### config.mk
export PLATFORM = asap7
export DESIGN_NAME = mult_datapath
export DESIGN_NICKNAME = d
export VERILOG_FILES = /design/src/rtl/mult_pkg.sv /design/src/rtl/mult_shift_reg.sv /design/src/rtl/mult_datapath.sv
export SDC_FILE = /design/constraint.sdc
export NUM_CORES = 1
export LEC_CHECK = 0
export BUFFER_PORTS_ARGS = -buffer_cell BUFx2_ASAP7_75t_R
export CAP_MARGIN = 0
export CORE_MARGIN = 1
export CORE_UTILIZATION = 65
export CORNER = WC
export CTS_CLUSTER_SIZE = 12
export DETAILED_ROUTE_END_ITERATION = 10
export HOLD_SLACK_MARGIN = 6.0
export PLACE_DENSITY = 0.86
export SLEW_MARGIN = 20
export SYNTH_ARGS = -nofsm -noshare
export SYNTH_HDL_FRONTEND = slang
export SYNTH_SLANG_ARGS = --single-unit
### constraint.sdc
# times in ps, capacitances in fF
create_clock -name clk -period 1000 [get_ports clk]
set_input_delay 50 -clock clk [delete_from_list [all_inputs] [get_ports clk]]
set_output_delay 50 -clock clk [all_outputs]
set_load 2 [all_outputs]
### src/rtl/mult_pkg.sv
// rtl/mult_pkg.sv - shared width, mode constants and control strobe bundle for the multiplier
package mult_pkg;

    localparam int MULT_N = 8;

    localparam logic MODE_LOAD  = 1'b0;
    localparam logic MODE_SHIFT = 1'b1;
    localparam logic MODE_CLEAR = 1'b0;
    localparam logic MODE_ADD   = 1'b1;

    typedef struct packed {
        logic en_a;
        logic ld_shift_a;
        logic en_b;
        logic ld_shift_b;
        logic en_p;
        logic ld_add_p;
    } mult_ctrl_t;

endpackage

### src/rtl/mult_shift_reg.sv
// rtl/mult_shift_reg.sv - load-or-shift register with enable and synchronous clear
import mult_pkg::*;

module mult_shift_reg #(
    parameter int W          = 8,
    parameter bit SHIFT_LEFT = 1'b1
) (
    input  logic         clk,
    input  logic         clr,
    input  logic         en,
    input  logic         mode,
    input  logic [W-1:0] d_in,
    output logic [W-1:0] q_out
);

    logic [W-1:0] q_q;
    logic [W-1:0] q_d;

    always_comb begin
        q_d = q_q;
        if (en) begin
            if (mode == MODE_LOAD) begin
                q_d = d_in;
            end else if (SHIFT_LEFT) begin
                q_d = {q_q[W-2:0], 1'b0};
            end else begin
                q_d = {1'b0, q_q[W-1:1]};
            end
        end
    end

    always_ff @(posedge clk) begin
        if (clr) begin
            q_q <= '0;
        end else begin
            q_q <= q_d;
        end
    end

    assign q_out = q_q;

endmodule

### src/rtl/mult_datapath.sv
// rtl/mult_datapath.sv - shift-add multiplier datapath with result capture and done pulse
import mult_pkg::*;

module mult_datapath #(
    parameter int N = MULT_N
) (
    input  logic           clk,
    input  logic           clr,
    input  logic           en_a,
    input  logic           ld_shift_a,
    input  logic           en_b,
    input  logic           ld_shift_b,
    input  logic           en_p,
    input  logic           ld_add_p,
    input  logic [N-1:0]   a_in,
    input  logic [N-1:0]   b_in,
    output logic           zero,
    output logic           lsb_b,
    output logic [2*N-1:0] product,
    output logic           done,
    output logic           busy
);

    mult_ctrl_t     ctrl;
    logic [2*N-1:0] a_q;
    logic [N-1:0]   b_q;
    logic [2*N-1:0] p_q, p_d;
    logic [2*N-1:0] product_q, product_d;
    logic           busy_q, busy_d;
    logic           done_q, done_d;
    logic           load_cyc;
    logic           capture;

    always_comb begin
        ctrl            = '0;
        ctrl.en_a       = en_a;
        ctrl.ld_shift_a = ld_shift_a;
        ctrl.en_b       = en_b;
        ctrl.ld_shift_b = ld_shift_b;
        ctrl.en_p       = en_p;
        ctrl.ld_add_p   = ld_add_p;
    end

    mult_shift_reg #(.W(2*N), .SHIFT_LEFT(1'b1)) u_reg_a (
        .clk   (clk),
        .clr   (clr),
        .en    (ctrl.en_a),
        .mode  (ctrl.ld_shift_a),
        .d_in  ({{N{1'b0}}, a_in}),
        .q_out (a_q)
    );

    mult_shift_reg #(.W(N), .SHIFT_LEFT(1'b0)) u_reg_b (
        .clk   (clk),
        .clr   (clr),
        .en    (ctrl.en_b),
        .mode  (ctrl.ld_shift_b),
        .d_in  (b_in),
        .q_out (b_q)
    );

    assign zero  = (b_q == '0);
    assign lsb_b = b_q[0];

    // Capture fires once the controller is idle (no enables) with B exhausted.
    always_comb begin
        load_cyc = ctrl.en_a & ctrl.en_b & ctrl.en_p
                 & (ctrl.ld_shift_a == MODE_LOAD)
                 & (ctrl.ld_shift_b == MODE_LOAD)
                 & (ctrl.ld_add_p == MODE_CLEAR);
        capture  = busy_q & zero & ~(ctrl.en_a | ctrl.en_b | ctrl.en_p);

        p_d = p_q;
        if (ctrl.en_p) begin
            p_d = (ctrl.ld_add_p == MODE_ADD) ? (p_q + a_q) : '0;
        end

        busy_d = busy_q;
        if (load_cyc) begin
            busy_d = 1'b1;
        end else if (capture) begin
            busy_d = 1'b0;
        end

        product_d = capture ? p_q : product_q;
        done_d    = capture;
    end

    always_ff @(posedge clk) begin
        if (clr) begin
            p_q       <= '0;
            product_q <= '0;
            busy_q    <= 1'b0;
            done_q    <= 1'b0;
        end else begin
            p_q       <= p_d;
            product_q <= product_d;
            busy_q    <= busy_d;
            done_q    <= done_d;
        end
    end

    assign product = product_q;
    assign done    = done_q;
    assign busy    = busy_q;

endmodule

### asap7_excerpts/config.mk
# From asap7/config.mk (excerpt)
# A value set with ?= is a default, which the design's own settings replace.
export DONT_USE_CELLS          = *x1p*_ASAP7* *xp*_ASAP7*
export DONT_USE_CELLS          += SDF* ICG*
export IO_PLACER_H             ?= M4
export IO_PLACER_V             ?= M5
export PLACE_DENSITY ?= 0.60
export MIN_ROUTING_LAYER       ?= M2
export MIN_CLK_ROUTING_LAYER   ?= M4
export MAX_ROUTING_LAYER       ?= M7
### asap7_excerpts/tech.lef
# From asap7/lef/asap7_tech_1x_201209.lef (excerpt)
LAYER M1
  TYPE ROUTING ;
  DIRECTION VERTICAL ;
  PITCH 0.036 ;
  WIDTH 0.018 ;
END M1
LAYER M2
  TYPE ROUTING ;
  DIRECTION HORIZONTAL ;
  WIDTH 0.018 ;
  PITCH 0.045 0.036 ;
END M2
LAYER M3
  TYPE ROUTING ;
  DIRECTION VERTICAL ;
  PITCH 0.036 ;
  WIDTH 0.018 ;
END M3
LAYER M4
  TYPE ROUTING ;
  DIRECTION HORIZONTAL ;
  PITCH 0.048 ;
  WIDTH 0.024 ;
END M4
LAYER M5
  TYPE ROUTING ;
  DIRECTION VERTICAL ;
  PITCH 0.048 ;
  WIDTH 0.024 ;
END M5
LAYER M6
  TYPE ROUTING ;
  DIRECTION HORIZONTAL ;
  PITCH 0.064 ;
  WIDTH 0.032 ;
END M6
LAYER M7
  TYPE ROUTING ;
  DIRECTION VERTICAL ;
  PITCH 0.064 ;
  WIDTH 0.032 ;
  TYPE ROUTING ;
  DIRECTION VERTICAL ;
END M7
# From asap7/lef/asap7sc7p5t_28_R_1x_220121a.lef (excerpt)
SITE asap7sc7p5t
  CLASS CORE ;
  SIZE 0.054 BY 0.270 ;
END asap7sc7p5t
### asap7_excerpts/setRC.tcl
# From asap7/setRC.tcl (excerpt)
# kohm/um and fF/um, for estimates until the routed wires are extracted.
set_layer_rc -layer M2 -resistance 4.62311E-02 -capacitance 1.84542E-01
set_layer_rc -layer M3 -resistance 3.63251E-02 -capacitance 1.53955E-01
set_layer_rc -layer M4 -resistance 2.03083E-02 -capacitance 1.89434E-01
set_layer_rc -layer M5 -resistance 1.93005E-02 -capacitance 1.71593E-01
set_layer_rc -layer M6 -resistance 1.18619E-02 -capacitance 1.76146E-01
set_layer_rc -layer M7 -resistance 1.25311E-02 -capacitance 1.47030E-01
set_wire_rc -signal -resistance 3.23151E-02 -capacitance 1.73323E-01
set_wire_rc -clock -resistance 5.13971E-02 -capacitance 1.44549E-01
### asap7_excerpts/cells.lib
/* An excerpt, not the whole library; the values are those that the flow read. Cells: for some kinds
   of gate, the type with the most instances after synthesis (run 1). Some cells of the worst setup
   path after layout (run 1) are included. Delay tables are given for some arcs of that path, cut to
   the rows and columns near its slews and loads. Of an arc's conditions, only those that set its
   delay on the path are kept. Further tables are examples, with their first few index points only.
   Units and nominal conditions, the same in each file, are given once. Other cells, attributes and
   tables are omitted. */
/* asap7/lib/NLDM/asap7sc7p5t_AO_RVT_SS_nldm_211120.lib.gz */
library (asap7sc7p5t_AO_RVT_SS_nldm_211120) {
  delay_model : table_lookup;
  capacitive_load_unit (1,ff);
  leakage_power_unit : "1pW";
  time_unit : "1ps";
  voltage_unit : "1V";
  nom_temperature : 100;
  nom_voltage : 0.63;
  operating_conditions (PVT_0P63V_100C) {
    process : 1;
    temperature : 100;
    voltage : 0.63;
  }
  lu_table_template (delay_template_7x7_x1) {
    variable_1 : input_net_transition;
    variable_2 : total_output_net_capacitance;
  }
  cell (AO221x1_ASAP7_75t_R) {
    area : 0.1458;
    pin (Y) {
      direction : output;
      function : "(A1 * A2) + (B1 * B2) + (C)";
      timing () {
        related_pin : "B1";
        timing_sense : positive_unate;
        timing_type : combinational;
        when : "(A1 * !A2 * B2 * !C)";
        cell_rise (delay_template_7x7_x1) {
          index_1 ("20, 40, 80");
          index_2 ("0.72, 1.44, 2.88");
          values ( \
            "38.0224, 43.8871, 54.1213", \
            "44.6973, 50.5483, 60.7578", \
            "55.2437, 61.3015, 71.7466" \
          );
        }
      }
    }
    pin (A1) {
      direction : input;
      capacitance : 0.437155;
      rise_capacitance : 0.434319;
      fall_capacitance : 0.437155;
    }
    pin (A2) {
      direction : input;
      capacitance : 0.404668;
      rise_capacitance : 0.403759;
      fall_capacitance : 0.404668;
    }
    pin (B1) {
      direction : input;
      capacitance : 0.483656;
      rise_capacitance : 0.483545;
      fall_capacitance : 0.483656;
    }
    pin (B2) {
      direction : input;
      capacitance : 0.451061;
      rise_capacitance : 0.451061;
      fall_capacitance : 0.44697;
    }
    pin (C) {
      direction : input;
      capacitance : 0.447895;
      rise_capacitance : 0.443705;
      fall_capacitance : 0.447895;
    }
  }
}
/* asap7/lib/NLDM/asap7sc7p5t_INVBUF_RVT_SS_nldm_220122.lib.gz */
library (asap7sc7p5t_INVBUF_RVT_SS_nldm_211120) {
  cell (BUFx2_ASAP7_75t_R) {
    area : 0.0729;
    leakage_power () {
      value : 1885.9;
    }
    pin (Y) {
      direction : output;
      function : "A";
    }
    pin (A) {
      direction : input;
      capacitance : 0.5065;
      rise_capacitance : 0.5065;
      fall_capacitance : 0.506375;
    }
  }
  cell (INVx1_ASAP7_75t_R) {
    area : 0.04374;
    leakage_power () {
      value : 707.158;
    }
    pin (Y) {
      direction : output;
      function : "!A";
    }
    pin (A) {
      direction : input;
      capacitance : 0.578766;
      rise_capacitance : 0.578766;
      fall_capacitance : 0.578112;
    }
  }
}
/* asap7/lib/NLDM/asap7sc7p5t_OA_RVT_SS_nldm_211120.lib.gz */
library (asap7sc7p5t_OA_RVT_SS_nldm_211120) {
  power_lut_template (power_template_7x7_x1) {
    variable_1 : input_transition_time;
    variable_2 : total_output_net_capacitance;
  }
  cell (OA211x2_ASAP7_75t_R) {
    area : 0.11664;
    leakage_power () {
      value : 2244.72;
    }
    pin (Y) {
      direction : output;
      function : "(A1 * B * C) + (A2 * B * C)";
      internal_power () {
        related_pin : "C";
        when : "(!A1 * A2 * B)";
        rise_power (power_template_7x7_x1) {
          index_1 ("5, 10, 20");
          index_2 ("1.44, 2.88, 5.76");
          values ( \
            "0.144204, 0.147983, 0.153356", \
            "0.143526, 0.147316, 0.152739", \
            "0.142332, 0.146423, 0.15177" \
          );
        }
      }
    }
    pin (A1) {
      direction : input;
      capacitance : 0.452518;
      rise_capacitance : 0.450054;
      fall_capacitance : 0.452518;
    }
    pin (A2) {
      direction : input;
      capacitance : 0.481403;
      rise_capacitance : 0.481403;
      fall_capacitance : 0.480953;
    }
    pin (B) {
      direction : input;
      capacitance : 0.364942;
      rise_capacitance : 0.364942;
      fall_capacitance : 0.359935;
    }
    pin (C) {
      direction : input;
      capacitance : 0.375156;
      rise_capacitance : 0.375156;
      fall_capacitance : 0.368269;
    }
  }
}
/* asap7/lib/NLDM/asap7sc7p5t_SEQ_RVT_SS_nldm_220123.lib */
library (asap7sc7p5t_SEQ_RVT_SS_nldm_220123) {
  lu_table_template (delay_template_7x7) {
    variable_1 : input_net_transition;
    variable_2 : total_output_net_capacitance;
  }
  power_lut_template (passive_power_template_7x1) {
    variable_1 : input_transition_time;
  }
  cell (DFFHQNx1_ASAP7_75t_R) {
    area : 0.2916;
    leakage_power () {
      value : 3148.24;
    }
    pin (QN) {
      direction : output;
      function : "IQN";
      timing () {
        related_pin : "CLK";
        timing_sense : non_unate;
        timing_type : rising_edge;
        cell_rise (delay_template_7x7) {
          index_1 ("40, 80, 160");
          index_2 ("2.88, 5.76, 11.52");
          values ( \
            "101.323, 122.435, 160.434", \
            "111.686, 132.8, 170.79", \
            "126.389, 147.51, 185.513" \
          );
        }
      }
    }
    pin (CLK) {
      direction : input;
      capacitance : 0.446638;
      rise_capacitance : 0.446567;
      fall_capacitance : 0.446638;
      internal_power () {
        when : "(!D * !QN)";
        fall_power (passive_power_template_7x1) {
          index_1 ("5, 10");
          values ( \
            "0.451302, 0.449199" \
          );
        }
      }
    }
    pin (D) {
      direction : input;
      capacitance : 0.524726;
      rise_capacitance : 0.524726;
      fall_capacitance : 0.518657;
    }
    ff (IQN,IQNN) {
      clocked_on : "CLK";
      next_state : "!D";
    }
  }
}
/* asap7/lib/NLDM/asap7sc7p5t_SIMPLE_RVT_SS_nldm_211120.lib.gz */
library (asap7sc7p5t_SIMPLE_RVT_SS_nldm_211120) {
  lu_table_template (delay_template_7x7_x1) {
    variable_1 : input_net_transition;
    variable_2 : total_output_net_capacitance;
  }
  cell (MAJx2_ASAP7_75t_R) {
    area : 0.13122;
    pin (Y) {
      direction : output;
      function : "(A * B) + (A * C) + (B * C)";
      timing () {
        related_pin : "C";
        timing_sense : positive_unate;
        timing_type : combinational;
        when : "(A * !B)";
        cell_rise (delay_template_7x7_x1) {
          index_1 ("80, 160");
          index_2 ("1.44, 2.88");
          values ( \
            "51.3244, 57.3344", \
            "63.8045, 70.136" \
          );
        }
      }
    }
    pin (A) {
      direction : input;
      capacitance : 0.55588;
      rise_capacitance : 0.555594;
      fall_capacitance : 0.55588;
    }
    pin (B) {
      direction : input;
      capacitance : 1.04623;
      rise_capacitance : 1.03783;
      fall_capacitance : 1.04623;
    }
    pin (C) {
      direction : input;
      capacitance : 0.882621;
      rise_capacitance : 0.882621;
      fall_capacitance : 0.880914;
    }
  }
  cell (NAND2x1_ASAP7_75t_R) {
    area : 0.08748;
    leakage_power () {
      value : 1019.9;
    }
    pin (Y) {
      direction : output;
      function : "(!A) + (!B)";
    }
    pin (A) {
      direction : input;
      capacitance : 0.924899;
      rise_capacitance : 0.924899;
      fall_capacitance : 0.89242;
    }
    pin (B) {
      direction : input;
      capacitance : 0.924444;
      rise_capacitance : 0.924352;
      fall_capacitance : 0.924444;
    }
  }
  cell (NAND3x1_ASAP7_75t_R) {
    area : 0.16038;
    pin (Y) {
      direction : output;
      function : "(!A) + (!B) + (!C)";
      timing () {
        related_pin : "B";
        timing_sense : negative_unate;
        timing_type : combinational;
        cell_rise (delay_template_7x7_x1) {
          index_1 ("40, 80, 160");
          index_2 ("0.72, 1.44, 2.88");
          values ( \
            "29.8894, 35.0387, 44.4757", \
            "40.4237, 47.2895, 58.9992", \
            "55.1163, 64.6572, 80.6851" \
          );
        }
      }
    }
    pin (A) {
      direction : input;
      capacitance : 1.2053;
      rise_capacitance : 1.2042;
      fall_capacitance : 1.2053;
    }
    pin (B) {
      direction : input;
      capacitance : 1.17111;
      rise_capacitance : 1.17111;
      fall_capacitance : 1.12726;
    }
    pin (C) {
      direction : input;
      capacitance : 1.11928;
      rise_capacitance : 1.11928;
      fall_capacitance : 1.06684;
    }
  }
  cell (NOR2x1_ASAP7_75t_R) {
    area : 0.08748;
    pin (Y) {
      direction : output;
      function : "(!A * !B)";
      timing () {
        related_pin : "B";
        timing_sense : negative_unate;
        timing_type : combinational;
        cell_fall (delay_template_7x7_x1) {
          index_1 ("40, 80, 160, 320");
          index_2 ("1.44, 2.88");
          values ( \
            "25.8017, 33.9297", \
            "35.2207, 46.3748", \
            "48.4326, 64.1508", \
            "67.3051, 89.0294" \
          );
        }
      }
    }
    pin (A) {
      direction : input;
      capacitance : 0.940205;
      rise_capacitance : 0.913092;
      fall_capacitance : 0.940205;
    }
    pin (B) {
      direction : input;
      capacitance : 0.955654;
      rise_capacitance : 0.955654;
      fall_capacitance : 0.953931;
    }
  }
}
**Word-level counts from Yosys, hierarchy flattened**

Cells that the tools add are included.

- Add/sub/neg operators: 1
- Bitwise operators: 13
- Reduce and logical (&&, ||, !) cells: 2
- Muxes and demuxes: 5

Operators by type and width:

| operator | number |
|---|---|
| two-way mux 16 bit | 2 |
| adder 16 bit | 1 |
| logical NOT 8 bit | 1 |
| two-way mux 8 bit | 1 |
| AND 1 bit | 7 |
| NOT 1 bit | 4 |
| two-way mux 1 bit | 2 |
| bitwise OR 1 bit | 2 |
| nonzero test 2 bit | 1 |

- Register bits after elaboration: 58

**Depth between registers and ports, before layout**

Gate-level depths: netlist (run 1).

- Word-level depth: 6
- Depth in mapped cells: 9

**By module**

A second synthesis (run 1) with hierarchy kept.

- Cells, all modules: 487
- Area, all modules: 57.504 sq um

By module, submodules not included:

| module | area an instance (sq um) | instances | cells each |
|---|---|---|---|
| mult_datapath | 36.494 | 1 | 309 |
| mult_shift_reg (u_reg_a) | 14.084 | 1 | 119 |
| mult_shift_reg (u_reg_b) | 6.926 | 1 | 59 |

**Worst setup path before layout (run 1)**

No wires, ideal clock.

- Kind: register to register
- Start point: register u_reg_a.q_q[0] (netlist: u_reg_a.q_out[0])
- End point: register p_q[12]
- Setup time: 29.8 ps
- Stages on the path, launching flop included: 10
- Required time: 970.2 ps
- Data arrival time: 493.3 ps
- Slack: 476.9 ps
- Period minus slack after synthesis: 523.1 ps
- Buffers on the path: 1
- Cell sequence: DFFHQNx1 > NOR2x1 > FAx1 > MAJx2 > OA211x2 > BUFx2 > NOR3x1 > OR5x1 > NAND3x1 > AO221x1

- Word-level cells in the longest chain between the ends: 2

Ends and longest elaborated chain:

| what | RTL line | text |
|---|---|---|
| start: declaration | mult_shift_reg.sv:16 | `logic [W-1:0] q_q;` |
| start signal: assignment | mult_shift_reg.sv:36 | `q_q <= q_d;` |
| adder 16 bit | mult_datapath.sv:75 | `p_d = (ctrl.ld_add_p == MODE_ADD) ? (p_q + a_q) : '0;` |
| two-way mux 16 bit | mult_datapath.sv:75 |  |
| end signal: assignment | mult_datapath.sv:96 | `p_q <= p_d;` |
| end: declaration | mult_datapath.sv:27 | `logic [2*N-1:0] p_q, p_d;` |

No other way between the ends.
A chain may end at the register's enable or synchronous reset.

**Worst setup path after layout (run 1)**

Same ends and word-level chain as after synthesis.

**The excerpt's cells in the synthesized netlist (run 1)**

Instances and area:

| library cell | number | area of all instances (sq um) |
|---|---|---|
| DFFHQNx1 | 58 | 16.913 |
| INVx1 | 55 | 2.406 |
| BUFx2 | 52 | 3.791 |
| OA211x2 | 42 | 4.899 |
| NAND2x1 | 33 | 2.887 |
| NOR2x1 | 24 | 2.100 |
| MAJx2 | 3 | 0.394 |
| NAND3x1 | 2 | 0.321 |
| AO221x1 | 2 | 0.292 |
| other types (29) | 219 | 25.675 |
| total | 490 | 59.676 |

**Worst setup path after layout (run 1), arc by arc**

Loads are pin plus wire capacitance. Wire resistance can move a delay away from a plain table lookup.

- Kind: register to register
- Clock arrival at the launching flip-flop: 95.9 ps

Arc by arc:

| library cell | arc | edge in and out | input wire delay (ps) | slew at the input (ps) | fanout | output load (fF) | cell delay (ps) |
|---|---|---|---|---|---|---|---|
| DFFHQNx1 | CLK->QN | rise->rise | 0.0 | 50.8 | 6 | 4.81 | 118.1 |
| NOR2x1 | B->Y | rise->fall | 0.2 | 87.5 | 1 | 1.49 | 36.8 |
| FAx1 | CI->CON | fall->rise | 0.1 | 36.5 | 2 | 2.01 | 53.9 |
| MAJx2 | C->Y | rise->rise | 0.2 | 88.6 | 2 | 1.58 | 53.2 |
| OA211x2 | A2->Y | rise->rise | 0.1 | 22.7 | 5 | 4.58 | 55.2 |
| NOR3x1 | B->Y | rise->fall | 0.4 | 45.1 | 4 | 3.22 | 41.6 |
| OR5x1 | D->Y | fall->fall | 0.2 | 46.9 | 2 | 1.85 | 87.1 |
| NAND3x1 | B->Y | fall->rise | 0.2 | 40.6 | 1 | 0.82 | 30.7 |
| AO221x1 | B1->Y | rise->rise | 0.1 | 44.8 | 1 | 0.57 | 44.7 |

- Data arrival time: 618.6 ps
- Required time: 1071.8 ps
- Slack: 453.2 ps

==> results of run 1 <==
[Yosys cell counts]
master     n
OA211x2   42
NAND2x1   33
AND2x2    15
NOR3x1     4
FAx1       1
MAJx2      3
BUFx4f     2
BUFx6f     2
AO22x1     2
AO221x1    2
NAND3x1    2
AO32x1     2
OAI22x1    3
OA22x2     5
OA21x2    21
OR5x1      4
BUFx3      5
XNOR2x2   14
OR2x2     10
OR4x1     17
AO211x2    3
AO21x1     9
DFFHQNx1  58
AOI21x1    8
XOR2x2     7
AOI211x1  18
BUFx2     52
AND3x1    15
OA222x2    2
INVx1     55
XNOR2x1    1
AND5x1     9
OAI21x1    5
NOR2x1    24
AND4x1     5
AOI221x1   1
BUFx4      1
OR3x1     28
[cell type report]
class / count / area, um^2 / area share, %
clock buffers: 15 / 2.49 / 3.88
clock inverters: 1 / 0.117 / 0.182
inverters: 55 / 2.42 / 3.77
multi-input cells: 315 / 35.5 / 55.3
flip-flops and latches: 58 / 16.9 / 26.3
well taps: 70 / 2.04 / 3.18
repair buffers: 63 / 4.71 / 7.34
[metal layers]
metal  wire length [um]  up-vias
M1                    -     1724
M2                  404     2435
M3                  634      239
M4                   98       38
M5                   25        0
M6                    0        0
M7                    0        -
[power breakdown]
part / leakage, nW / total, mW / internal, mW / switching [mW]
combinational: 615 / 0.0157 / 0.00688 / 0.00817
sequential: 150 / 0.0575 / 0.0552 / 0.00218
clock: 50.7 / 0.0612 / 0.0391 / 0.0221
[timing repair]
action / 4_1_cts / 5_1_grt
hold buffers: 9 / 8
gates resized for setup: 0 / 0
hold endpoints to repair: 9 / 9
[state kept, by name, indices dropped and copies added, names as in the netlist]
register and cells:
p_q 16, product 16, u_reg_a.q_out 16, u_reg_b.q_out 8
busy 1, done 1
[metrics by stage]
step | utilization, % | total power, mW | setup WS, ps
2_1_floorplan | - | 0.0726 | 477
3_3_place_gp | 66.9 | 0.0742 | 480
3_5_place_dp | 67.2 | 0.0745 | 469
4_1_cts | 70.8 | 0.134 | 458
5_1_grt | 71.5 | 0.137 | 434
6_report | 71.5 | 0.134 | 453
[cells in the final DEF (no fill, tap or decap), types with 3 or more instances in the layout]
cell / count
BUFx2: 70
AOI211x1: 18
OR2x2: 10
INVx1: 54
MAJx2: 3
AND3x1: 15
NOR2x1: 24
AND4x1: 5
DFFHQNx1: 58
BUFx24: 3
AND2x2: 15
OAI22x1: 3
OA22x2: 5
OR4x1: 17
AO21x1: 9
OA211x2: 42
XNOR2x2: 14
AOI21x1: 8
OAI21x1: 5
AO211x2: 3
OR5x1: 4
NOR3x1: 4
OR3x1: 28
AND5x1: 9
OA21x2: 21
NAND2x1: 33
XOR2x2: 7
[critical path, delay by kind of cell, from the launching register on]
family | cells | cell delay, ps
AOI/OAI and AO/OA | 2 | 100
and+or+nand+nor | 4 | 196
DFF | 1 | 118
adders and majority gates | 2 | 107
[worst max path at each step]
stage / to / slack, ps / depth (start not counted)
after global placement: p_q[12] / 480 / 8
after floorplan: p_q[12] / 477 / 9
after CTS: p_q[12] / 458 / 8
final: p_q[12] / 453 / 8
after detailed placement: p_q[12] / 469 / 8
after global routing: p_q[12] / 434 / 8
[logic make-up after synthesis]
kind of cell	share of synthesized area (%)
adder cells (fa/ha/maj)	1.00
buffers and inverters	12.2
AO/OA/AOI/OAI	26.3
AND/OR/NAND/NOR	26.2
flip-flops	28.3
XOR/XNOR	5.94
==> flow_summary.yaml, run 1 <==
synth:
  ys_warn_count: 1
  synthDominantCellAreaShare_pct: 28.3
  yosys.area.top_type: "DFFHQNx1"
  ys_ff_latch: 58
  postSynthAreaPerCell_um2: 0.122
  synthTopCellsByArea: "DFFHQNx1 28%, OA211x2 8.2%, BUFx2 6.4%"
  syn-cell-area_um2: 59.7
  yosysSeqAreaShare_pct: 28.3
  synthesis.nets: 515
  syn_inst: 490
  synth_cell_types: 38
timing:
  rsz0062_at_grt: "no"
  setup_viol: 0
  period_needed_ps: 547
  maxSlewViolCount: 0
  worst_pin_slew_ps: 210
  fin_skew_ps: 9.54
  relSlewSlack_pct: 34.3
  fmax_ghz: 1.83
  fin_crit_sh_pct: 54.7
  setup_tns_ps: 0
  hold_slack_ps: 12.3
  hold_viol_final: 0
clock_tree:
  cts-buffers-inserted: 9
  cts_post_setup_buffers_inserted: 0
  cts_tree: "done"
  clk_latency_ps: 97
  clk_pin_slew_worst_paths_ps: 51
  cts_max_level: 3
  cts.sinks: 58
  cts_root_buf: "BUFx2"
  clk_path_buf_depth: 2
job:
  maxCapViolCount: 0
die:
  start_util_pct: 66.4
  core_area_um2: 89.8
  die_area_um2: 134
  ioPinCount: 44
  die_w_um: 11.6
  die_y_um: 11.6
  num_rows: 35
detailed_routing:
  vias: 4436
  detail_route.vias_per_cell: 7.69
  antenna_left: 0
  wirelength_um: 1160
  drtIter0Drc: 101
  dr.pass1.iters: 4
  wl_per_cell_um: 2.01
  drc_errors: 0
global_routing:
  use_m4_pct: 2.56
  grt_overflow: 0
  track_usage_pct: 10.6
  busiest_layer: "M3"
  use_m2_pct: 21.8
  use_m3_pct: 24.2
  grt_max_degree: 44
  grt_pass1_wl_um: 1880
  grt_pass1_vias: 4116
finish:
  layout.nets: 527
  nFillCells: 444
  diodes: 0
  area_delta_synth_final_pct: 7.57
  stdcell_area_um2: 64.2
  drive_gt1_share_pct: 39.8
  final_cells: 577
setup_path:
  slowest_delay_ps: 118
  cp_max_fo: 6
  r2r_cells: 8
  endpoint_kind: "flop"
  r2r_setup_slack_ps: 453
  crit_chain: "NOR2x1 > FAx1 > MAJx2 > OA211x2 > NOR3x1 > OR5x1 > NAND3x1 > AO221x1"
  start_kind: "flop"
  worstPathRequired_ps: 1072
  crit_type: "flop to flop"
  crit_start: "u_reg_a.q_out[0]"
  r2r_start: "u_reg_a.q_out[0]"
  slowest_stage: "DFFHQNx1"
  reg2reg_to: "p_q[12]"
  worstPathArrival_ps: 619
placed_design:
  dp_cells: 544
  postPlaceCellArea_um2: 60.3
  port_buffers: 43
  gp_congestion: 0.579
  post-dp-hpwl_um: 836
min_path:
  hold_start: "b_in[3]"
  min_to: "u_reg_b.q_out[3]"
  min_path_cells: 4
  hold_class: "primary input to flop"
pwr:
  p_per_area_nw_per_um2: 2090
  p_leak_nw: 816
  ir_drop_mv: 1.03
outcome:
  status: "complete, no violations"
No activity file was read; power rests on OpenSTA's default activity.
==> run 2: changes to the inputs <==
--- a/config.mk
+++ b/config.mk
@@ -8,12 +8,12 @@
 export BUFFER_PORTS_ARGS = -buffer_cell BUFx2_ASAP7_75t_R
 export CAP_MARGIN = 0
 export CORE_MARGIN = 1
-export CORE_UTILIZATION = 65
+export CORE_UTILIZATION = 60
 export CORNER = WC
 export CTS_CLUSTER_SIZE = 12
 export DETAILED_ROUTE_END_ITERATION = 10
 export HOLD_SLACK_MARGIN = 6.0
-export PLACE_DENSITY = 0.86
+export PLACE_DENSITY = 0.8
 export SLEW_MARGIN = 20
 export SYNTH_ARGS = -nofsm -noshare
 export SYNTH_HDL_FRONTEND = slang
==> constraint.sdc (replaced) <==
# times in ps, capacitances in fF
create_clock -name clk -period 527 [get_ports clk]
set_input_delay 26.35 -clock clk [delete_from_list [all_inputs] [get_ports clk]]
set_output_delay 26.35 -clock clk [all_outputs]
set_load 2 [all_outputs]
==> run 2 against run 1 <==
  * Die area is 6.9% higher
  * Sequential power increased by 88%
  * Register-to-register slack got worse by 440 ps
  * Count of clock-buffer cells in the layout decreased by 6
  * Critical path depth fell by 1
  * Non-clock buffer count grew 56
  * Sequential share of layout area down 1.2 points
  * Critical path type unchanged
  * Largest power group is now registers
  * Highest routed layer unchanged
==> flow_summary.yaml, run 2 (synthesis gave the netlist of run 1 again) <==
global_routing:
  grt_pass1_vias: 4351
  grt_max_degree: 44
  grt_pass1_wl_um: 2070
  track_usage_pct: 10.9
  grt_overflow: 0
setup_path:
  cp_max_fo: 6
  r2r_start: "p_q[0]"
  start_kind: "flop"
  reg2reg_to: "p_q[15]"
  worstPathRequired_ps: 623
  r2r_setup_slack_ps: 11
  r2r_cells: 7
  crit_type: "flop to flop"
  crit_start: "p_q[0]"
  endpoint_kind: "flop"
  worstPathArrival_ps: 612
pwr:
  swShare_pct: 32.2
  p_per_area_nw_per_um2: 3120
  ir_drop_mv: 1.87
  combPwrFrac_pct: 17.2
  clkPwrFrac_pct: 31.4
  p_seq_share_pct: 51.5
  intPower_uw: 141
  p_switching_uw: 67.5
  p_leak_nw: 851
clock_tree:
  clk_pin_slew_worst_paths_ps: 60
  cts_root_buf: "BUFx2"
  cts_max_level: 3
  clk_path_buf_depth: 2
  cts.sinks: 58
  clk_latency_ps: 101
  cts_tree: "done"
  cts-buffers-inserted: 9
detailed_routing:
  detail_route.vias_per_cell: 7.49
  antenna_left: 0
  dr.pass1.iters: 3
  vias: 4759
  dr_wl_m4_um: 111
  wirelength_um: 1300
  drc_errors: 0
  drtIter0Drc: 88
  dr_wl_m3_um: 713
  wl_m2_um: 436
  wl_per_cell_um: 2.04
timing:
  fmax_ghz: 1.94
  fin_skew_ps: 10.6
  rsz0062_at_grt: "no"
  setup_viol: 0
  hold_viol_final: 0
  setup_tns_ps: 0
  relSlewSlack_pct: 32.9
  fin_crit_sh_pct: 97.9
  maxSlewViolCount: 0
  worst_pin_slew_ps: 215
  period_needed_ps: 516
placed_design:
  dp_cells: 569
  gp_congestion: 0.610
  post-dp-hpwl_um: 873
  port_buffers: 43
min_path:
  hold_class: "primary input to flop"
  hold_start: "en_b"
  min_path_cells: 4
  min_to: "u_reg_b.q_out[4]"
finish:
  ff_latch_area_um2: 16.9
  layout.nets: 583
  final_cells: 635
  final_common_cell: "BUFx2"
  drive_gt1_share_pct: 46.2
  nFillCells: 452
  area_delta_synth_final_pct: 12.6
  final_core_util_pct: 69.6
  multi_input_area_um2: 35.5
  final_cell_mix: "126 x BUFx2, 58 x DFFHQNx1, 52 x INVx1"
  diodes: 0
die:
  num_rows: 36
  die_area_um2: 143
  die_y_um: 12.0
  ioPinCount: 44
  die_w_um: 12.0
  start_util_pct: 61.8
  core_area_um2: 96.6
outcome:
  status: "complete, no violations"
job:
  maxCapViolCount: 0
run 2: cell types whose count changed in the layout (fill, tap and decap cells not counted), sizes merged:
cell,delta
BUF,+50
INV,+5
CKINVDC,+1
run 2: what timing repair did:
item	4_1_cts	5_1_grt
setup buffers	0	3
gates resized for setup	0	2
setup endpoints to repair	0	2
hold buffers	47	0
hold endpoints to repair	21	0
run 2: critical path, stage by stage (launching register included):
cell	delay [ps]
DFFHQNx1	107
BUFx3	40
OA222x2	45
OR5x1	83
OA211x2	74
OA211x2	62
AND5x1	42
OR4x1	57
run 2: power groups by stage:
stage	clock, mW	combinational [mW]	sequential, mW
6_report	0.0657	0.0360	0.108
5_1_grt	0.0681	0.0374	0.108
4_1_cts	0.0652	0.0349	0.108
3_5_place_dp	0	0.0299	0.112
3_3_place_gp	0	0.0295	0.112
2_1_floorplan	0	0.0258	0.111
run 2: final cells by class:
cell class              count  area share (%)
multi-input cells         315            52.9
flip-flops and latches     58            25.2
repair buffers            119            13.0
inverters                  55            3.65
well taps                  72            3.13
clock inverters             7            1.26
clock buffers               9           0.977
run 2: how the worst max path moves through the flow:
stage | end | slack, ps
detailed placement | p_q[12] | 19
CTS | p_q[12] | 10
finish | p_q[15] | 11
global route | p_q[12] | 1
global placement | p_q[12] | 30
floorplan | p_q[12] | 4
run 2: per-layer routing:
metal	GRT usage [%]	part of all wire, %	vias up
M7	0	0	-
M6	0	0	0
M5	2.34	2.6	0
M4	2.65	8.6	44
M3	25.0	55	335
M2	22.1	34	2545
M1	-	-	1835
run 2: per-stage QoR:
step,setup WS [ps],power (mW),hold WS (ps),area [um^2]
detailed placement,18.7,0.142,91.7,62.0
global route,1.35,0.214,6.50,67.2
global placement,29.7,0.142,91.1,62.0
floorplan,3.92,0.137,54.1,59.7
finish,11.0,0.210,11.7,67.2
CTS,9.92,0.208,6.06,66.9
==> run 3: changes to the inputs <==
==> constraint.sdc (replaced) <==
# times in ps, capacitances in fF
create_clock -name clk -period 527 [get_ports clk]
set_input_delay 0 -clock clk [delete_from_list [all_inputs] [get_ports clk]]
set_output_delay 0 -clock clk [all_outputs]
set_load 2 [all_outputs]
==> run 3 against run 2 <==
  * Via count is 1.5% higher
  * Critical path type unchanged
  * Highest routed layer unchanged
  * Utilization is 1.3 points higher
  * Die area stayed put
==> flow_summary.yaml, run 3 (synthesis gave the netlist of run 1 again) <==
detailed_routing:
  drtIter0Drc: 114
  wl_m2_um: 454
  wirelength_um: 1300
  dr_wl_m3_um: 698
  detail_route.vias_per_cell: 7.41
  dr.pass1.iters: 6
  antenna_left: 0
  drc_errors: 0
  wl_per_cell_um: 1.99
  vias: 4831
  dr_wl_m4_um: 114
global_routing:
  grt_pass1_wl_um: 2060
  grt_max_degree: 44
  grt_overflow: 0
  grt_pass1_vias: 4488
  track_usage_pct: 10.7
timing:
  hold_viol_final: 0
  setup_ws_ps: 16.3
  maxSlewViolCount: 0
  fin_crit_sh_pct: 96.9
  fmax_ghz: 1.96
  relSlewSlack_pct: 33.2
  worst_pin_slew_ps: 214
  period_needed_ps: 511
  hold_slack_ps: 10.4
  rsz0062_at_grt: "no"
  setup_viol: 0
  fin_skew_ps: 9.16
  setup_tns_ps: 0
clock_tree:
  cts-buffers-inserted: 9
  cts_root_buf: "BUFx2"
  cts_max_level: 3
  clk_path_buf_depth: 2
  cts_resized: 0
  cts_tree: "done"
  clk_pin_slew_worst_paths_ps: 52
  clk_latency_ps: 96
  cts.sinks: 58
placed_design:
  preCtsSetupSlack_ps: 18.1
  port_buffers: 43
  dp_cells: 571
  post-dp-hpwl_um: 857
  gp_congestion: 0.603
min_path:
  min_path_cells: 6
  hold_start: "a_in[6]"
  hold_class: "primary input to flop"
  min_to: "u_reg_a.q_out[6]"
finish:
  diodes: 0
  final_cell_mix: "143 x BUFx2, 58 x DFFHQNx1, 54 x INVx1"
  nFillCells: 463
  final_core_util_pct: 70.9
  area_delta_synth_final_pct: 14.7
  final_cells: 652
  drive_gt1_share_pct: 47.4
  layout.nets: 601
  final_common_cell: "BUFx2"
pwr:
  ir_drop_mv: 1.64
  p_leak_nw: 879
  p_per_area_nw_per_um2: 3160
die:
  core_area_um2: 96.6
  ioPinCount: 44
  die_w_um: 12.0
  num_rows: 36
  die_y_um: 12.0
  die_area_um2: 143
  start_util_pct: 61.8
setup_path:
  cp_num_cells: 7
  worst-path-buf-inv: 1
  slowest_stage: "DFFHQNx1"
  crit_chain: "BUFx2 > OA222x2 > OR5x1 > OA211x2 > OA211x2 > OR4x1 > AO32x1"
  crit_type: "flop to flop"
  start_kind: "flop"
  r2r_cells: 7
  reg2reg_to: "p_q[11]"
  cp_max_fo: 6
  crit_family: "compound AO/OA/AOI/OAI gates"
  endpoint_kind: "flop"
  r2r_setup_slack_ps: 16
  worstPathRequired_ps: 618
  crit_path_frequent_cell: "OA211x2"
  slowest_delay_ps: 101
  r2r_start: "p_q[0]"
  worstPathArrival_ps: 602
job:
  maxCapViolCount: 0
outcome:
  status: "complete, no violations"
[run 3: power breakdown]
part | leakage (nW) | total (mW) | switching, mW | internal (mW)
logic | 706 | 0.0377 | 0.0192 | 0.0178
registers | 150 | 0.108 | 0.00279 | 0.105
clock network | 22.7 | 0.0713 | 0.0405 | 0.0308
total | 879 | 0.217 | 0.0624 | 0.153
[run 3: how the worst max path moves through the flow]
stage | end | slack (ps) | startpoint
2_1_floorplan | p_q[12] | 4 | u_reg_a.q_out[0]
3_3_place_gp | p_q[12] | 30 | p_q[1]
3_5_place_dp | p_q[12] | 18 | p_q[1]
4_1_cts | p_q[12] | 12 | p_q[1]
5_1_grt | p_q[12] | 3 | p_q[1]
6_report | p_q[11] | 16 | p_q[0]
[run 3: cell type report]
class / count / area (um^2) / share of cell area, %
Sequential cell: 58 / 16.9 / 24.7
Clock inverter: 3 / 0.248 / 0.362
Tap cell: 72 / 2.10 / 3.07
Multi-Input combinational cell: 315 / 35.5 / 51.9
Timing Repair Buffer: 137 / 10.1 / 14.7
Clock buffer: 12 / 1.18 / 1.73
Inverter: 55 / 2.42 / 3.54
[run 3: timing repair]
action,CTS,global route
hold buffers,57,5
setup buffers,0,4
hold endpoints to repair,31,6
setup endpoints to repair,0,2
[run 3: metal layers]
layer	global-route usage, %	vias up	share of wire (%)
M1	-	1870	-
M2	22.2	2606	35
M3	24.4	311	54
M4	2.54	44	8.8
M5	2.48	0	2.3
M6	0	0	0
M7	0	-	0
[run 3: tightest hold or removal path, delay by kind of cell]
family                 cells  cell delay, ps
buffers and inverters      3              75
AOI/OAI and AO/OA          2              47
and+or+nand+nor            1              11
[run 3: per-stage QoR]
stage	power, mW	instance area [um^2]
final	0.217	68.5
after global routing	0.221	68.5
after CTS	0.214	67.8
after detailed placement	0.142	62.2
after global placement	0.142	62.2
after floorplan	0.137	59.7
